===== src/rtl/stage_memory.sv =====
// Vector memory stage: serialises a vector load/store into one RAM access per lane.
// Optional per-lane masking is enabled by defining VMEM_LANE_MASK_EN.

module stage_memory #(
    parameter int registerSize = 8,
    parameter int vectorSize   = 4,
    parameter int addrWidth    = 16,
    parameter int ctrlWidth    = 6
) (
    input  logic                                 clk,
    input  logic                                 rst,
    input  logic                                 start,
    input  logic                                 memRead,
    input  logic                                 memWrite,
    input  logic [addrWidth-1:0]                 baseAddr,
    input  logic [addrWidth-1:0]                 stride,
    input  logic [vectorSize*registerSize-1:0]   aluResult,
    input  logic [ctrlWidth-1:0]                 ctrlIn,
`ifdef VMEM_LANE_MASK_EN
    input  logic [vectorSize-1:0]                laneMask,
`endif
    output logic [addrWidth-1:0]                 mem_addr,
    output logic [registerSize-1:0]              mem_wdata,
    output logic                                 mem_we,
    output logic                                 mem_re,
    input  logic [registerSize-1:0]              mem_rdata,
    output logic                                 stall,
    output logic                                 done,
    output logic [vectorSize*registerSize-1:0]   result,
    output logic [ctrlWidth-1:0]                 ctrlOut
);

    localparam int IDX_W = (vectorSize > 1) ? $clog2(vectorSize) : 1;
    localparam int VEC_W = vectorSize * registerSize;
    localparam logic [IDX_W-1:0] LAST_IDX = IDX_W'(vectorSize - 1);

    typedef enum logic [2:0] {IDLE, STORE, LOAD, DRAIN, DONE} state_t;

    state_t                  state_q, state_d;
    logic [IDX_W-1:0]        idx_q;
    logic [addrWidth-1:0]    addr_q;
    logic [addrWidth-1:0]    stride_q;
    logic [VEC_W-1:0]        data_q;
    logic [VEC_W-1:0]        result_q;
    logic [ctrlWidth-1:0]    ctrl_q;
    logic [ctrlWidth-1:0]    ctrl_out_q;
    logic [registerSize-1:0] load_buf_q [vectorSize];
    logic [registerSize-1:0] store_lane [vectorSize];
    logic [registerSize-1:0] load_next  [vectorSize];
    logic [VEC_W-1:0]        load_next_flat;
    logic [vectorSize-1:0]   lane_mask;
    logic                    last_lane;
    logic                    capture_en;
    logic [IDX_W-1:0]        cap_idx;
    logic [registerSize-1:0] cap_data;

`ifdef VMEM_LANE_MASK_EN
    logic [vectorSize-1:0]   mask_q;
    assign lane_mask = mask_q;
`else
    assign lane_mask = '1;
`endif

    assign last_lane = (idx_q == LAST_IDX);

    always_ff @(posedge clk or negedge rst) begin
        if (!rst) begin
            state_q <= IDLE;
        end else begin
            state_q <= state_d;
        end
    end

    // NOTE: every output of this block is defaulted before the case, so no path infers a latch.
    always_comb begin
        state_d = state_q;
        mem_we  = 1'b0;
        mem_re  = 1'b0;
        stall   = 1'b0;
        done    = 1'b0;
        case (state_q)
            IDLE: begin
                if (start) begin
                    if (memWrite) begin
                        state_d = STORE;
                    end else if (memRead) begin
                        state_d = LOAD;
                    end else begin
                        state_d = DONE;
                    end
                end
            end
            STORE: begin
                stall  = 1'b1;
                mem_we = lane_mask[idx_q];
                if (last_lane) begin
                    state_d = DONE;
                end
            end
            LOAD: begin
                stall  = 1'b1;
                mem_re = 1'b1;
                if (last_lane) begin
                    state_d = DRAIN;
                end
            end
            DRAIN: begin
                stall   = 1'b1;
                state_d = DONE;
            end
            DONE: begin
                done    = 1'b1;
                state_d = IDLE;
            end
            default: state_d = IDLE;
        endcase
    end

    // Address and write data are only driven while a lane access is in progress.
    always_comb begin
        for (int i = 0; i < vectorSize; i++) begin
            store_lane[i] = data_q[i*registerSize +: registerSize];
        end
    end

    assign mem_addr  = (state_q == STORE || state_q == LOAD) ? addr_q : '0;
    assign mem_wdata = (state_q == STORE) ? store_lane[idx_q] : '0;

    // Read data lags the request by one cycle; DRAIN collects the final lane.
    assign capture_en = (state_q == LOAD && idx_q != '0) || (state_q == DRAIN);
    assign cap_idx    = (state_q == DRAIN) ? idx_q : idx_q - IDX_W'(1);
    assign cap_data   = lane_mask[cap_idx] ? mem_rdata : '0;

    always_comb begin
        load_next_flat = '0;
        for (int i = 0; i < vectorSize; i++) begin
            load_next[i] = (capture_en && cap_idx == IDX_W'(i)) ? cap_data : load_buf_q[i];
            load_next_flat[i*registerSize +: registerSize] = load_next[i];
        end
    end

    // NOTE: sequential state uses non-blocking assignments so every register samples pre-edge values.
    always_ff @(posedge clk or negedge rst) begin
        if (!rst) begin
            idx_q      <= '0;
            addr_q     <= '0;
            stride_q   <= '0;
            data_q     <= '0;
            result_q   <= '0;
            ctrl_q     <= '0;
            ctrl_out_q <= '0;
            for (int i = 0; i < vectorSize; i++) begin
                load_buf_q[i] <= '0;
            end
`ifdef VMEM_LANE_MASK_EN
            mask_q     <= '0;
`endif
        end else begin
            case (state_q)
                IDLE: begin
                    if (start) begin
                        idx_q    <= '0;
                        addr_q   <= baseAddr;
                        stride_q <= stride;
                        data_q   <= aluResult;
                        ctrl_q   <= ctrlIn;
`ifdef VMEM_LANE_MASK_EN
                        mask_q   <= laneMask;
`endif
                        if (!memWrite && !memRead) begin
                            result_q   <= aluResult;
                            ctrl_out_q <= ctrlIn;
                        end
                    end
                end
                STORE: begin
                    addr_q <= addr_q + stride_q;
                    if (last_lane) begin
                        idx_q      <= '0;
                        result_q   <= data_q;
                        ctrl_out_q <= ctrl_q;
                    end else begin
                        idx_q <= idx_q + IDX_W'(1);
                    end
                end
                LOAD: begin
                    addr_q <= addr_q + stride_q;
                    for (int i = 0; i < vectorSize; i++) begin
                        load_buf_q[i] <= load_next[i];
                    end
                    // idx stays on the last lane so DRAIN knows which lane to capture.
                    if (!last_lane) begin
                        idx_q <= idx_q + IDX_W'(1);
                    end
                end
                DRAIN: begin
                    for (int i = 0; i < vectorSize; i++) begin
                        load_buf_q[i] <= load_next[i];
                    end
                    result_q   <= load_next_flat;
                    ctrl_out_q <= ctrl_q;
                    idx_q      <= '0;
                end
                default: ;
            endcase
        end
    end

    assign result  = result_q;
    assign ctrlOut = ctrl_out_q;

endmodule


===== config.mk =====
export PLATFORM = ihp-sg13g2
export DESIGN_NAME = stage_memory
export DESIGN_NICKNAME = d
export VERILOG_FILES = /design/src/rtl/stage_memory.sv
export SDC_FILE = /design/constraint.sdc
export NUM_CORES = 1
export LEC_CHECK = 0
export BUFFER_PORTS_ARGS = -buffer_cell sg13g2_buf_1
export CORE_ASPECT_RATIO = 0.7
export CORE_MARGIN = 20
export CORE_UTILIZATION = 52
export DETAILED_ROUTE_END_ITERATION = 8
export PLACE_DENSITY = 0.78
export SETUP_SLACK_MARGIN = 0.05
export SKIP_LAST_GASP = 1
export SLEW_MARGIN = 40
export SYNTH_ARGS = -nofsm -noshare
export SYNTH_HDL_FRONTEND = slang
export SYNTH_SLANG_ARGS = --single-unit

===== constraint.sdc =====
create_clock -name clk -period 2.6 [get_ports clk]
set_clock_uncertainty 0.2 [all_clocks]
set_input_delay 0.26 -clock clk [delete_from_list [all_inputs] [get_ports clk]]
set_output_delay 0.26 -clock clk [all_outputs]
set_load 0.03 [all_outputs]

==> impl_metrics.ini, run 1 <==
[global_routing]
antenna_found_initial = 0
grtUsageTotal_pct = 10.8
grt_pass1_vias = 7503
grt_pass1_wl_mm = 52.6
grt_max_degree = 17
grt_remaining_overflow = 0

[critical_path]
path_cells = buf_1 > nand2b_1 > nor2_1 > or2_1 > buf_1 > nand2_1 > inv_1 > buf_1
cpMaxStageDelayCell = nand2b_1
critical_path_class = reg2out
crit_family = simple AND/OR/NAND/NOR gates
slowest_delay_ns = 0.22
critPathArrivalTime_ns = 1.85
crit_top_cell = buf_1
start_kind = flop
cp_num_buf_inv = 4
crit_path_max_fanout = 7
end_kind = output pin
cp.required_ns = 2.14

[yosys]
synth.most_common_cell = dfrbpq_1
yosys.cell_types.count = 41
seq_area_frac_synth_pct = 49.3
ys_top_cells_by_count = dfrbpq_1, nor2_1, a21oi_1
syn_area_um2 = 14400
synthMuxAreaShare_pct = 12.9
synth_top_cell_by_area = dfrbpq_1
syn_avg_cell_area_um2 = 17.4
synth_top_area_share_pct = 49.3
synth-compound-area-share_pct = 11.3
synth_xor_area_share_pct = 1.01
ys_ff_latch = 145
synthCells = 829
syn_nets = 912
synth-simple-area-share_pct = 19.0
postSynth.topFlopCell = dfrbpq_1
synth_area_leaders = dfrbpq_1, mux2_1, nor2_1
synth_comb_area_leader = simple AND/OR/NAND/NOR gates
yosys_warnings = 1

[sta]
setup_viol = 0
finalCritPeriodShare_pct = 89.0
rsz0062_at_grt = false
tns_ns = 0
layout_min_cycle_time_ns = 2.31
drv_fanout = 1
holdWs_ns = 0.0194
tightest_slew_ns = 0.522
slew_viol_final = 0
clock.fmax_mhz = 432
hold_violations = 0
slew_headroom_pct = 79.2

[detailed_routing]
wl_metal4_mm = 1.81
drt_pass1_iterations = 5
drtIter0Drc = 528
routed_wl_mm = 34.5
viasPerCell = 6.32
wl_metal2_mm = 16.8
drc = 0
metal3RoutedLength_mm = 15.8
ant_nets = 0
wire_per_inst_um = 30.1
highest_layer = Metal5
vias = 7244

[clock_tree]
root_buffer = buf_8
cts_setup_buffers = 0
cts_buffers = 49
clock_sinks = 145
cts_tree = built
clock_latency_ns = 0.37
clk_pin_slew_ns = 0.02
htreeDepth = 5
clockBufferDepth = 3

[power_and_ir_drop]
seq_power_share_pct = 40.8
p_total_uw = 12700
cellLeakagePower_uw = 0.701
p_int_uw = 8440
switchingPower_uw = 4280
p_per_area_nw_per_um2 = 694
pwr-share-clk_pct = 21.0
peakVddDrop_mv = 9.51
swShare_pct = 33.7
pwr-share-comb_pct = 38.2

[placement]
portBuffers = 148
gp_congestion = 0.546
hpwlAfterDp_mm = 25.3
placedCellCount = 1003

[hold_path]
hold_class = in2reg

[cells_and_area]
fillers = 1211
n_antenna_cell = 0
post-route-util_pct = 67.8
nNetsFinal = 1217
drive_above_1_share_pct = 6.45
areaGrowthSynthToFinish_pct = 27.1
final_cells = 1147
regArea_um2 = 7100
multiInputGateArea_um2 = 6390

[status]
status = complete, but fails checks
violations = max-fanout violations

[floorplan]
rows = 36
die_w_um = 239
nWellTaps = 0
start_util_pct = 53.3
coreArea_um2 = 27000
dieArea_um2 = 42900
die_h_um = 179
pin_count = 149

[run]
maxCapViolCount = 0
-- final cells by class --
type	count	share of cell area, %
clock buffers	49	8.21
clock inverters	15	0.446
inverters	20	0.604
multi-input cells	590	34.9
flip-flops and latches	145	38.8
repair buffers	328	17.1
-- cells in the final DEF (no fill, tap or decap), types with 3 or more instances in the layout --
cell and count:
dfrbpq_1 145, buf_2 6, nor4_1 8, nand3b_1 4
nor2_2 3, xnor2_1 7, and3_1 6, nor2b_1 7
nor2_1 133, nand2_1 31, and2_1 34, buf_1 241
a22oi_1 17, o21ai_1 38, buf_8 34, dlygate4sd3_1 80
nand3_1 15, nor4_2 3, nand2b_1 4, a221oi_1 5
a21oi_1 95, inv_1 34, mux2_1 86, nand4_1 5
buf_16 16, mux4_1 8, a21o_1 10, nor3_1 46
xor2_1 3, or2_1 8
-- metrics by stage --
step / setup slack, ns / area, um2
3_5_place_dp: 0.659 / 15400
4_1_cts: 0.299 / 18300
5_1_grt: 0.113 / 18300
3_3_place_gp: 0.670 / 15400
2_1_floorplan: 0.911 / 14400
6_report: 0.285 / 18300
-- worst register-to-register path: cells and delay by family, from the launching register on --
family | cells | stage delay [ns]
AOI/OAI and AO/OA | 2 | 0.18
muxes | 1 | 0.26
buffers and inverters | 2 | 0.28
DFF | 1 | 0.24
and+or+nand+nor | 4 | 0.78
-- timing repair --
| action | in CTS | in global routing |
|---|---|---|
| hold buffers | 80 | 0 |
| resized for setup | 0 | 0 |
| hold endpoints to repair | 138 | 0 |
-- path summary, 6_finish.rpt --
path	start	endpoint	slack [ns]	cells past startpoint
setup / recovery	state_q[0]$_DFFE_PN0P_	mem_addr[15]	0.29	8
hold / removal	start	state_q[0]$_DFFE_PN0P_	0.02	5
setup reg to reg	state_q[1]$_DFFE_PN0P_	result[17]$_DFFE_PN0P_	0.52	9
hold reg to reg	result[31]$_DFFE_PN0P_	result[31]$_DFFE_PN0P_	0.10	2
max in group asynchronous	rst	addr_q[6]$_DFFE_PN0P_	1.47	4
min in group asynchronous	rst	result[25]$_DFFE_PN0P_	0.07	1
-- layer usage --
layer / global-route usage [%] / up-vias
Metal5: 0 / -
Metal2: 26.1 / 3379
Metal4: 0.452 / 4
Metal3: 17.6 / 244
Metal1: - / 3617
-- power groups by stage --
stage / clock (uW) / combinational [uW] / sequential, uW
floorplan: 0 / 3610 / 5170
global placement: 0 / 4540 / 5170
detailed placement: 0 / 4650 / 5190
CTS: 2670 / 4770 / 5180
global route: 2790 / 5320 / 5280
finish: 2670 / 4860 / 5190
-- state kept, by name, summed over array words and instances (netlist names) --
signal	flops
state_q	3
load_buf_q	32
stride_q	16
idx_q	2
data_q	32
addr_q	16
ctrlOut	6
ctrl_q	6
result	32
-- cell families (layout without fill, tap and decap cells) --
group                     count (synthesis)  after routing
and+or+nand+nor                         318            318
AOI/OAI and AO/OA                       168            168
DFF                                     145            145
muxes                                    94             94
buffers and inverters                    94            412
xor gates and xnor gates                 10             10
No activity file was read; power rests on OpenSTA's default activity.
==> inputs of run 2 (changes only) <==
--- a/config.mk
+++ b/config.mk
@@ -5,15 +5,15 @@
 export SDC_FILE = /design/constraint.sdc
 export NUM_CORES = 1
 export LEC_CHECK = 0
+export ABC_AREA = 1
 export BUFFER_PORTS_ARGS = -buffer_cell sg13g2_buf_1
 export CORE_ASPECT_RATIO = 0.7
-export CORE_MARGIN = 20
 export CORE_UTILIZATION = 52
 export DETAILED_ROUTE_END_ITERATION = 8
-export PLACE_DENSITY = 0.78
+export PLACE_DENSITY = 0.79
 export SETUP_SLACK_MARGIN = 0.05
 export SKIP_LAST_GASP = 1
-export SLEW_MARGIN = 40
+export SLEW_MARGIN = 0
 export SYNTH_ARGS = -nofsm -noshare
 export SYNTH_HDL_FRONTEND = slang
 export SYNTH_SLANG_ARGS = --single-unit
==> run 2 against run 1 <==
  * The run still ends with max-fanout violations unresolved
  * Via count down 4.1%
  * First-iteration DRC count down 25%
  * Register-to-register slack worse by 0.11 ns
  * Synthesized cell count down 1.1%
  * Global-route usage up 0.78 points
  * Die area down 12%
  * Sequential share of layout area up 2.3 points
  * Wire length down 6.1%
  * Utilization up 3.4 points
  * Largest cell class unchanged
  * Largest power group unchanged
==> impl_metrics.ini, run 2 <==
[status]
status = complete, but fails checks
violations = max-fanout violations

[floorplan]
dieArea_um2 = 37700
die_w_um = 225
pin_count = 149
rows = 34
die_h_um = 168
start_util_pct = 53.8
coreArea_um2 = 24300
nWellTaps = 0

[sta]
finalCritPeriodShare_pct = 84.1
holdWs_ns = 0.00619
rsz0062_at_grt = false
slew_viol_final = 0
layout_setup_ws_ns = 0.414
tightest_slew_ns = 0.322
layout_min_cycle_time_ns = 2.19
drv_fanout = 1
tns_ns = 0
hold_violations = 0
setup_viol = 0
clock.fmax_mhz = 457
slew_headroom_pct = 87.2

[yosys]
synth_top_area_share_pct = 54.3
syn_area_um2 = 13100
yosys_warnings = 1
synth.most_common_cell = dfrbpq_1
synthCells = 820
syn_nets = 903
ys_top_cells_by_count = dfrbpq_1, nand2_1, inv_1
synth_area_leaders = dfrbpq_1, nand2_1, a21oi_1
postSynth.topFlopCell = dfrbpq_1
seq_area_frac_synth_pct = 54.3
synth_top_cell_by_area = dfrbpq_1
ys_ff_latch = 145
syn_avg_cell_area_um2 = 16.0
yosys.cell_types.count = 26

[critical_path]
cp-startpoint = state_q[2]$_DFFE_PN0P_
end_kind = flop
crit_path_max_fanout = 8
critPathArrivalTime_ns = 2.22
critical_path_class = reg2reg
r2r_start = state_q[2]$_DFFE_PN0P_
start_kind = flop
cp.required_ns = 2.63

[clock_tree]
clock_latency_ns = 0.36
clock_sinks = 145
cts_buffers = 49
root_buffer = buf_8
clk_pin_slew_ns = 0.03
clockBufferDepth = 3
cts_setup_buffers = 0
htreeDepth = 5
cts_tree = built

[power_and_ir_drop]
cellLeakagePower_uw = 0.587
peakVddDrop_mv = 14.4
p_per_area_nw_per_um2 = 677

[cells_and_area]
n_antenna_cell = 0
layout_common_cells = buf_1, dfrbpq_1, inv_1, nand2_1, a21oi_1
final_common_cell = buf_1
areaGrowthSynthToFinish_pct = 32.2
drive_above_1_share_pct = 6.17
fillers = 1058
regArea_um2 = 7100
nNetsFinal = 1220
multiInputGateArea_um2 = 5040

[detailed_routing]
wire_per_inst_um = 28.1
ant_nets = 0
drt_pass1_iterations = 4
drtIter0Drc = 396
viasPerCell = 6.04
metal3RoutedLength_mm = 15.5
vias = 6950
wl_metal2_mm = 14.8
wl_metal4_mm = 1.95
drc = 0
routed_wl_mm = 32.4

[hold_path]
hold_class = in2reg
min_from = start

[placement]
hpwlAfterDp_mm = 23.6
portBuffers = 148
dp_slack_ns = 0.545
gp_congestion = 0.523

[global_routing]
grtUsageTotal_pct = 11.5
grt_max_degree = 17
antenna_found_initial = 0
grt_remaining_overflow = 0
grt_pass1_wl_mm = 50.3
grt_pass1_vias = 7274

[run]
maxCapViolCount = 0
-- run 2: cell count changes after synthesis, moves of 20 or more --
cell,delta
mux2_1,-52
nor2_1,-63
a22oi_1,+33
o21ai_1,+26
nand2b_1,+20
and2_1,-31
inv_1,+86
nand2_1,+75
nor3_1,-45
-- run 2: logic make-up (layout without fill, tap and decap cells) --
| kind of cell | count (synthesis) | after routing | share of synthesized area (%) |
|---|---|---|---|
| AOI/OAI and AO/OA | 222 | 222 | 17.2 |
| xor gates and xnor gates | 9 | 9 | 0.998 |
| buffers and inverters | 154 | 484 | 7.20 |
| DFF | 145 | 145 | 54.3 |
| muxes | 34 | 34 | 4.71 |
| and+or+nand+nor | 256 | 256 | 15.7 |
-- run 2: layout make-up --
class                           instances  area share (%)
Sequential cell                       145            41.0
Multi-Input combinational cell        521            29.1
Timing Repair Buffer                  313            17.3
Clock buffer                           49            8.69
Inverter                              107            3.39
Clock inverter                         15           0.472
-- run 2: path summary, 6_finish.rpt --
path / endpoint / slack, ns / cells after the start
max reg2reg: result[31]$_DFFE_PN0P_ / 0.41 / 13
min: stride_q[9]$_DFFE_PN0P_ / 0.006 / 3
max in group asynchronous: ctrlOut[4]$_DFFE_PN0P_ / 1.44 / 4
max: result[31]$_DFFE_PN0P_ / 0.41 / 13
min in group asynchronous: load_buf_q[7]$_DFFE_PN0P_ / 0.19 / 2
min reg2reg: ctrl_q[3]$_DFFE_PN0P_ / 0.09 / 2
-- run 2: timing repair --
item                      CTS  global route
hold endpoints to repair  119             0
hold buffers               78             0
resized for setup           0             0
-- run 2: critical path, cell delays in order (launching register included) --
cell and delay [ns]:
dfrbpq_1 0.22, nor2_1 0.11, inv_1 0.07, nor2_1 0.18, inv_1 0.20, nor2_1 0.15, nor2_1 0.11, inv_1 0.07
nor2_2 0.08, inv_2 0.04, buf_1 0.17, buf_1 0.23, a221oi_1 0.10, a22oi_1 0.11
-- run 2: where the power goes --
part	internal [uW]	switching [uW]
clock	1840	815
combinational	1500	2620
sequential	4540	403
-- run 2: per-stage QoR --
stage | total power, uW | utilization, % | cells | instance area, um2
CTS | 11700 | 71.2 | 1150 | 17300
floorplan | 7700 | - | 820 | 13100
global route | 12400 | 71.2 | 1150 | 17300
global placement | 8750 | 59.4 | 1008 | 14400
finish | 11700 | 71.2 | 1150 | 17300
detailed placement | 8870 | 59.4 | 1008 | 14400
-- run 2: layer usage --
| metal | share of wire, % | global-route usage, % |
|---|---|---|
| Metal5 | 0.14 | 0 |
| Metal4 | 6.0 | 0.788 |
| Metal3 | 48 | 19.6 |
| Metal2 | 46 | 26.6 |
==> inputs of run 3 (changes only) <==
==> constraint.sdc (replaced) <==
create_clock -name clk -period 2.3 [get_ports clk]
set_clock_uncertainty 0.2 [all_clocks]
set_input_delay 0.23 -clock clk [delete_from_list [all_inputs] [get_ports clk]]
set_output_delay 0.23 -clock clk [all_outputs]
set_load 0.03 [all_outputs]
==> run 3 against run 2 <==
  * The run still ends with max-fanout violations unresolved
  * Combinational power up 15%
  * Sequential share of layout area shrank 0.22 points
  * Register-to-register slack got worse by 0.18 ns
  * Final area up 0.54%
  * Die area is the same
  * Sequential cell count stayed put
  * Critical endpoint is now mem_wdata[0]
==> impl_metrics.ini, run 3 (same netlist as run 2, synthesis figures left out) <==
[floorplan]
dieArea_um2 = 37700
pin_count = 149
die_h_um = 168
coreArea_um2 = 24300
nWellTaps = 0
die_w_um = 225
start_util_pct = 53.8
rows = 34

[clock_tree]
clk_pin_slew_ns = 0.03
clock_latency_ns = 0.37
root_buffer = buf_8
cts_tree = built
htreeDepth = 5
clock_sinks = 145
cts_buffers = 49
clockBufferDepth = 3

[global_routing]
grt_pass1_wl_mm = 50.3
grt_pass1_vias = 7236
antenna_found_initial = 0
grt_max_degree = 17
grtUsageTotal_pct = 11.5
grt_remaining_overflow = 0

[critical_path]
slowest_delay_ns = 0.24
r2r_start = state_q[0]$_DFFE_PN0P_
crit_top_cell = buf_1
crit_family = buffers and inverters
path_cells = inv_1 > buf_1 > buf_1 > nand2b_1 > nand3_1 > a21oi_1 > buf_1
critPathArrivalTime_ns = 1.65
cp.required_ns = 1.87
start_kind = flop
r2r_slack_ns = 0.23
end_kind = output pin
critical_path_class = reg2out
cp_num_buf_inv = 4
cpMaxStageDelayCell = dfrbpq_1
reg2reg_depth = 11
rr_endpoint = result[26]$_DFFE_PN0P_
crit_path_max_fanout = 8

[sta]
drv_fanout = 1
rsz0062_at_grt = false
hold_violations = 0
layout_min_cycle_time_ns = 2.08
setup_viol = 0
tightest_slew_ns = 0.446
tns_ns = 0
clock.fmax_mhz = 481
slew_viol_final = 0
slew_headroom_pct = 82.2
layout_setup_ws_ns = 0.221
finalCritPeriodShare_pct = 90.4

[cells_and_area]
multiInputGateArea_um2 = 5040
n_antenna_cell = 0
regArea_um2 = 7100
stdcell_area_um2 = 17400
nNetsFinal = 1228
areaGrowthSynthToFinish_pct = 33.0
layout_common_cells = buf_1, dfrbpq_1, inv_1, nand2_1
final_cells = 1158
post-route-util_pct = 71.6
fillers = 1073
drive_above_1_share_pct = 6.74
final_common_cell = buf_1

[placement]
gp_congestion = 0.524
dp_slack_ns = 0.287
portBuffers = 148
placed_cell_area_um2 = 14500
hpwlAfterDp_mm = 23.7
placedCellCount = 1014

[detailed_routing]
routed_wl_mm = 32.6
viasPerCell = 6.09
drc = 0
drt_pass1_iterations = 5
vias = 7051
ant_nets = 0
wire_per_inst_um = 28.2
drtIter0Drc = 546

[power_and_ir_drop]
peakVddDrop_mv = 30.2
cellLeakagePower_uw = 0.576
p_per_area_nw_per_um2 = 767

[hold_path]
worstHoldPathCells = 4
min_to = addr_q[12]$_DFFE_PN0P_
min_from = baseAddr[12]
hold_class = in2reg

[status]
status = complete, but fails checks
violations = max-fanout violations

[run]
maxCapViolCount = 0
run 3: cell types whose count changed in the layout (fill, tap and decap cells not counted), sizes merged:
cell and delta:
dlygate4sd3 +1, buf +7
run 3: how the worst max path moves through the flow:
stage	start	end	cells past startpoint
2_1_floorplan	stride_q[0]$_DFFE_PN0P_	addr_q[14]$_DFFE_PN0P_	21
3_3_place_gp	stride_q[0]$_DFFE_PN0P_	addr_q[15]$_DFFE_PN0P_	23
3_5_place_dp	state_q[2]$_DFFE_PN0P_	result[16]$_DFFE_PN0P_	13
4_1_cts	state_q[2]$_DFFE_PN0P_	mem_we	7
5_1_grt	stride_q[0]$_DFFE_PN0P_	addr_q[14]$_DFFE_PN0P_	21
6_report	idx_q[0]$_DFFE_PN0P_	mem_wdata[0]	7
run 3: tightest hold or removal path, cell delays in order:
cell and delay, ns:
buf_1 0.06, o21ai_1 0.08, a21o_1 0.10, o21ai_1 0.05
run 3: stage by stage:
step	hold slack (ns)	power (uW)
after floorplan	0.0696	8710
after global placement	0.0799	9960
after detailed placement	0.0850	10100
after CTS	0.000262	13200
after global routing	0.0132	14000
final	0.0238	13300
run 3: power by group:
part	total [uW]	internal (uW)	switching (uW)
registers	5600	5140	462
logic	4740	1730	3010
clock network	3010	2080	929
run 3: cell type report:
cell class | count | area share (%)
sequential | 145 | 40.8
clock buffer | 49 | 8.64
clock inverter | 15 | 0.469
timing repair buffer | 321 | 17.7
multi-input combinational | 521 | 29.0
inverter | 107 | 3.37
run 3: timing repair:
action / 4_1_cts / 5_1_grt
hold buffers: 79 / 0
resized for setup: 0 / 3
setup buffers: 0 / 1
setup endpoints to repair: 0 / 9
hold endpoints to repair: 126 / 0
run 3: per-layer routing:
metal,GRT usage [%],wire length (um),vias up
Metal1,-,-,3524
Metal2,26.7,15500,3274
Metal3,19.6,15600,248
Metal4,0.494,1470,5
Metal5,0,16,-
